### src/rtl/sync_counter.sv
// Free-running modulo-MODULUS up-counter with a terminal-count decode and a
// registered wrap pulse, usable as a timebase or sequence generator.
module sync_counter #(
    parameter int unsigned     WIDTH       = 4,
    parameter longint unsigned MODULUS     = 64'd1 << WIDTH,
    parameter longint unsigned RESET_VALUE = 64'd0
) (
    input  logic             clk,
    input  logic             reset,
    output logic [WIDTH-1:0] count,
    output logic             tc,
    output logic             wrap
);

    // MODULUS is 64-bit so that WIDTH=32 with a full 2**32 modulus still fits.
    localparam logic [WIDTH-1:0] LAST_COUNT = WIDTH'(MODULUS - 64'd1);
    localparam logic [WIDTH-1:0] RST_COUNT  = WIDTH'(RESET_VALUE);

    logic [WIDTH-1:0] count_r;
    logic             wrap_r;
    logic [WIDTH-1:0] next_count_s;
    logic             at_last_s;

    // Next-state: advance by one, or fold back to zero from the last state.
    always_comb begin
        at_last_s    = 1'b0;
        next_count_s = count_r;
        if (count_r == LAST_COUNT) begin
            at_last_s    = 1'b1;
            next_count_s = '0;
        end else begin
            at_last_s    = 1'b0;
            next_count_s = count_r + WIDTH'(1'b1);
        end
    end

    // Count and wrap registers; reset forces the load value and clears wrap.
    always_ff @(posedge clk or negedge reset) begin
        if (!reset) begin
            count_r <= RST_COUNT;
            wrap_r  <= 1'b0;
        end else begin
            count_r <= next_count_s;
            wrap_r  <= at_last_s;
        end
    end

    assign count = count_r;
    assign wrap  = wrap_r;
    assign tc    = (count_r == LAST_COUNT);

endmodule

### config.mk
export PLATFORM = ihp-sg13g2
export DESIGN_NAME = sync_counter
export DESIGN_NICKNAME = d
export VERILOG_FILES = /design/src/rtl/sync_counter.sv
export SDC_FILE = /design/constraint.sdc
export NUM_CORES = 1
export LEC_CHECK = 0
export BUFFER_PORTS_ARGS = -buffer_cell sg13g2_buf_2
export CORE_AREA = 18 18 81 84
export DETAILED_ROUTE_END_ITERATION = 6
export DIE_AREA = 0 0 99 102
export REMOVE_ABC_BUFFERS = 1
export SLEW_MARGIN = 30
export SYNTH_ARGS = -nofsm -noshare
export SYNTH_HDL_FRONTEND = slang
export SYNTH_SLANG_ARGS = --single-unit
### constraint.sdc
create_clock -name clk -period 0.8 [get_ports clk]
set_clock_uncertainty 0.2 [all_clocks]
set_input_delay 0.16 -clock clk [delete_from_list [all_inputs] [get_ports clk]]
set_output_delay 0.16 -clock clk [all_outputs]
set_load 0.005 [all_outputs]
# --- Word level (Yosys, flattened, before mapping) ---
# Index checks and enable logic that the tools add are counted.
totals:
  ff_bits: 5
  latch_bits: 0
  ram_bits: 0
  mem_bits_ro: 0
  input_bits: 2
  output_inout_bits: 6
  elab_cells: 6
  memories: 0
classes:
  n_addsub: 1
  n_mul: 0
  n_div: 0
  order_cmp: 0
  n_eq_ne: 1
  shift: 0
  muxes: 2
  n_bitwise: 0
  n_reduce_logical: 0
op_table:
  columns: ["operator", "n"]
  rows:
  - ["$add 4x1->4 const B", 1]
  - ["$eq 4x4->1 const B", 1]
  - ["$mux 4", 1]
  - ["$mux 1", 1]

# --- Logic depth before layout (Yosys ltp) ---
# Gate-level depths: netlist of the first run.
depth:
  ltp_word: 2
  depth_mapped: 2
  depth_no_buf: 2

# --- Worst setup path before layout of the first run ---
# OpenSTA, ideal clock, no wires.
synth_timing:
  kind: "flip-flop to output port"
  from: "register count_r[0], in the netlist count[0]"
  to: "output tc"
  arrival_ns: 0.417
  required_ns: 0.440
  slack_ns: 0.023
  path_stages_with_launch: 3
  n_path_buf: 0
  path_cell_list: "dfrbpq_1 nand3_1 nor2_1"
synth_via:
  elab_chain_len: 1
synth_lines:
  columns: ["item", "line_no", "rtl"]
  rows:
  - ["from (decl)", "19", "logic [WIDTH-1:0] count_r;"]
  - ["from (signal assigned)", "43", "count_r <= next_count_s;"]
  - ["$eq 4x4->1", "50", "assign tc = (count_r == LAST_COUNT);"]
  - ["to (decl)", "11", "output logic tc,"]
# Every way passes these cells.

# --- Worst setup path in the final report of the first run ---
# Ends and elaborated chain as after synthesis.

==> results of run 1 <==
-- layer usage --
metal / up-vias / wire (um) / track usage
Metal1: 83 / - / -
Metal2: 65 / 381 / 0.0249
Metal3: 0 / 325 / 0.0145
Metal4: 0 / 0 / 0
Metal5: - / 0 / 0
-- cell usage after synthesis (all sizes together) --
| master | n | area (um2) |
|---|---|---|
| dfrbpq | 5 | 245 |
| inv | 2 | 10.9 |
| xnor2 | 2 | 29.0 |
| nand2 | 1 | 7.26 |
| nand3 | 1 | 9.07 |
| nor2 | 1 | 7.26 |
| xor2 | 1 | 14.5 |
-- timing repair --
| item | in CTS | in global routing |
|---|---|---|
| setup endpoints to repair | 5 | 8 |
| pin swaps | 2 | 3 |
| setup buffers | 5 | 2 |
| gates resized for setup | 2 | 4 |
-- stage by stage --
stage / cell area, um2 / power (uW) / setup WS (ps) / TNS [ps] / hold WS (ps)
floorplan: 323 / 337 / 23.4 / 0 / 57.0
global placement: 423 / 341 / -10.0 / -10.0 / 66.5
detailed placement: 423 / 341 / -29.2 / -29.2 / 73.3
CTS: 488 / 479 / -192 / -500 / 30.2
global route: 497 / 495 / -214 / -674 / 28.2
finish: 497 / 477 / -175 / -417 / 33.6
-- sequential cells by signal, summed over array words and instances (netlist names) --
register / flops
count: 4
wrap: 1
-- worst max-delay path by stage --
stage / start / to / slack [ps] / cells past startpoint
finish: count[0] / tc / -170 / 3
CTS: count[0] / tc / -190 / 3
floorplan: count[0] / tc / 20 / 2
detailed placement: count[1] / tc / -30 / 3
global placement: count[0] / tc / -10 / 3
global route: count[0] / tc / -210 / 3
-- kinds of logic (layout without fill, tap and decap cells) --
| kind of cell | count (synthesis) | count (layout) | share of synthesized area |
|---|---|---|---|
| XOR/XNOR | 3 | 3 | 0.135 |
| AND/OR/NAND/NOR | 3 | 3 | 0.0730 |
| buffers and inverters | 2 | 22 | 0.0337 |
| flip-flops | 5 | 5 | 0.758 |
-- worst max-delay path, stage by stage, from the launching register on --
cell and delay (ps):
dfrbpq_1 180, nand3_1 130, nor2_2 80, buf_2 90
-- where the power goes --
group	total [uW]	switching, uW	internal (uW)
clock network	139	61.7	77.2
registers	334	0	334
logic	4.41	3.11	1.30
total	477	64.8	412
-- layout make-up --
type | instances | area, um2
clock buffer | 3 | 27.2
timing repair buffer | 16 | 134
sequential | 5 | 249
fill | 304 | 3510
clock inverter | 1 | 5.44
multi-input combinational | 6 | 70.8
inverter | 2 | 10.9
==> results.yml, run 1 <==
floorplanning:
  rows: 17
  core_um2: 4010
  taps: 0
  die_h_um: 102
  die_width_um: 99
  start_util: 0.0805
  ios: 8
  dieArea_um2: 10100
global_routing:
  track_usage: 0.00960
  grt-ovfl-total: 0
  grt_pass1_vias: 144
  grt_pass1_wl_um: 979
  grt_max_degree: 6
  antenna_found_initial: 0
detailed_routing:
  drt_pass1_iterations: 2
  final_antenna_net_count: 0
  routed_wl_um: 706
  via_per_inst: 4.48
  drt_iter0_markers: 4
  drc: 0
  num_vias: 148
  wire_per_inst_um: 21.4
sta:
  finalCritPeriodShare: 1.22
  finalHoldViolCount: 0
  fmax_mhz: 1030
  worst_pin_slew_ps: 114
  min_period_ps: 975
  maxSlewHeadroom: 0.955
  rsz0062_at_grt: "true"
  drv_fanout: 0
  setup_ws_ps: -175
  setup_viol: 6
  slew_viol_final: 0
synth:
  synth_area_um2: 323
  syn_area_per_cell_um2: 24.8
  ys_types: 7
  netlist_instances: 13
  synth_warnings: 1
  seq_area_frac_synth: 0.758
  ys_ff_latch: 5
clock_tree:
  h-tree-depth: 1
  clkLatencyLatePin_ps: 140
  cts_made_buffers: 3
  cts.sinks: 5
  clock_path_buffers: 2
  ctsHoldBuffers: 0
  cts_tree: "done"
  path_clk_slew_ps: 40
  clockRootBuffer: "buf_2"
pwr:
  p_leak_uw: 0.220
  ir_worst_vdd_uv: 251
  power.density_nw_per_um2: 960
placed_design:
  gp_congestion: 0.436
  io_buffer_count: 7
  dp.cells: 25
  hpwlAfterDp_um: 498
setup_path:
  reg2reg_to: "count[3]"
  worstPathRequired_ps: 440
  crit_fanout: 2
  worstReg2RegStart: "count[0]"
  end_kind: "primary output"
  r2r_cells: 3
  startpoint_type: "flop"
  crit_type: "reg2out"
  ff2ff_setup_slack_ps: -20
  worstPathArrival_ps: 610
layout:
  layout_common_cells: "13 x buf_2, 6 x buf_1, 3 x inv_1, 3 x dfrbpq_1"
  n_antenna_cell: 0
  final_common_cell: "buf_2"
  layoutNonFillerInstCount: 33
  drive_above_1_share: 0.485
  areaGrowthSynthToFinish_pct: 53.9
  nets: 36
  fin_util: 0.124
status:
  violations: "setup timing"
  status: "finished with violations"
run:
  maxCapViolCount: 0
min_path:
  hold_path_class: "in2async"
Power figures use the tool's default switching activity.
==> inputs of run 2 (changes only) <==
- CTS_BUF_LIST: default -> sg13g2_buf_4 sg13g2_buf_8
- TNS_END_PERCENT: default -> 10
- clock period: 0.8 -> 1.17 ns (I/O delays scaled with it)
==> run 2 against run 1 <==
Net effect:
- the run now ends clean
- sequential cell count is the same
- count of clock-buffer cells in the layout unchanged
- largest cell class unchanged
- final cell count fell by 24%
- worst setup slack improved by 250 ps
- clock power barely moved
- core utilization down 1.3 points
- total power decreased by 22%
==> results.yml, run 2 (synthesis results as in run 1) <==
setup_path:
  end_kind: "primary output"
  worstReg2RegStart: "count[0]"
  r2r_cells: 3
  crit_path_start: "count[0]"
  worstPathRequired_ps: 740
  startpoint_type: "flop"
  crit_fanout: 5
  crit_type: "reg2out"
  worstPathArrival_ps: 660
detailed_routing:
  routed_wl_um: 577
  final_antenna_net_count: 0
  wire_per_inst_um: 23.1
  drt_iter0_markers: 17
  drc: 0
  via_per_inst: 4.72
  drt_pass1_iterations: 2
  num_vias: 118
pwr:
  ir_worst_vdd_uv: 468
  p_leak_uw: 0.223
  power.density_nw_per_um2: 835
min_path:
  hp-start: "count[0]"
  hold_depth: 1
  hold_path_class: "reg2reg"
layout:
  final_common_cell: "buf_2"
  layout_common_cells: "7 x buf_2, 3 x inv_1, 3 x buf_4, 3 x dfrbpq_1"
  nFillCells: 305
  largest_reg_flops: 4
  drive_above_1_share: 0.480
  nets: 28
  fin_util: 0.111
  areaGrowthSynthToFinish_pct: 38.2
  n_antenna_cell: 0
  fin_area_um2: 446
placed_design:
  io_buffer_count: 7
  hpwlAfterDp_um: 475
  placed_area_um2: 386
  gp_congestion: 0.436
global_routing:
  track_usage: 0.00928
  grt_pass1_vias: 125
  antenna_found_initial: 0
  grt_pass1_wl_um: 907
  grt_max_degree: 6
  grt-ovfl-total: 0
clock_tree:
  path_clk_slew_ps: 30
  clkLatencyLatePin_ps: 160
  h-tree-depth: 1
  clock_path_buffers: 2
  cts_made_buffers: 3
  clockRootBuffer: "buf_4"
  cts_tree: "done"
  cts.sinks: 5
  ctsHoldBuffers: 0
floorplanning:
  die_width_um: 99
  ios: 8
  die_h_um: 102
  rows: 17
  dieArea_um2: 10100
  taps: 0
  core_um2: 4010
  start_util: 0.0805
sta:
  slew_viol_final: 0
  worst_pin_slew_ps: 91.6
  rsz0062_at_grt: "false"
  finalCritPeriodShare: 0.934
  finalHoldViolCount: 0
  min_period_ps: 1090
  maxSlewHeadroom: 0.963
  fmax_mhz: 915
  setup_viol: 0
  timing.setup.tns_ps: 0
  drv_fanout: 0
run:
  maxCapViolCount: 0
status:
  status: "completed"
==> run 2: stage by stage <==
| stage | hold WS [ps] | instances | total power (uW) | setup slack, ps |
|---|---|---|---|---|
| global route | 94.6 | 25 | 387 | 17.6 |
| CTS | 92.1 | 24 | 374 | 6.74 |
| finish | 77.1 | 25 | 373 | 76.8 |
| detailed placement | 87.2 | 20 | 233 | 172 |
| floorplan | 77.9 | 13 | 230 | 319 |
| global placement | 83.1 | 20 | 233 | 216 |
==> run 2: repair_timing <==
item / in CTS / in global routing
resized for setup: 0 / 2
setup buffers: 0 / 1
endpoints found under the hold margin: 0 / 0
pin swaps: 1 / 1
setup endpoints to repair: 1 / 1
==> run 2: path summary, 6_finish.rpt <==
check	slack, ps	end
min in group asynchronous	90	wrap
max in group asynchronous	660	count[2]
setup reg to reg	350	count[3]
hold / removal	80	count[0]
hold reg to reg	80	count[0]
setup / recovery	80	tc
==> run 2: routing by layer <==
| metal | routed length, um | GRT usage |
|---|---|---|
| Metal2 | 280 | 0.0244 |
| Metal4 | 0 | 0 |
| Metal5 | 0 | 0 |
| Metal3 | 296 | 0.0137 |
==> run 2: report_power, final <==
group	switching (uW)	internal [uW]	total, uW
Clock	43.8	95.7	140
Combinational	1.99	0.886	2.88
Sequential	0	230	230
Total	45.8	327	373
==> run 2: final cells by class <==
cell class,instances,area [um2],area share
inverter,2,10.9,0.0244
clock inverter,1,5.44,0.0122
clock buffer,3,43.5,0.0976
sequential,5,249,0.557
timing repair buffer,8,70.8,0.159
multi-input combinational,6,67.1,0.150
==> run 2: worst max-delay path, stage by stage (launching register included) <==
cell and delay, ps:
dfrbpq_2 210, nand3_1 110, nor2_1 90, buf_2 100
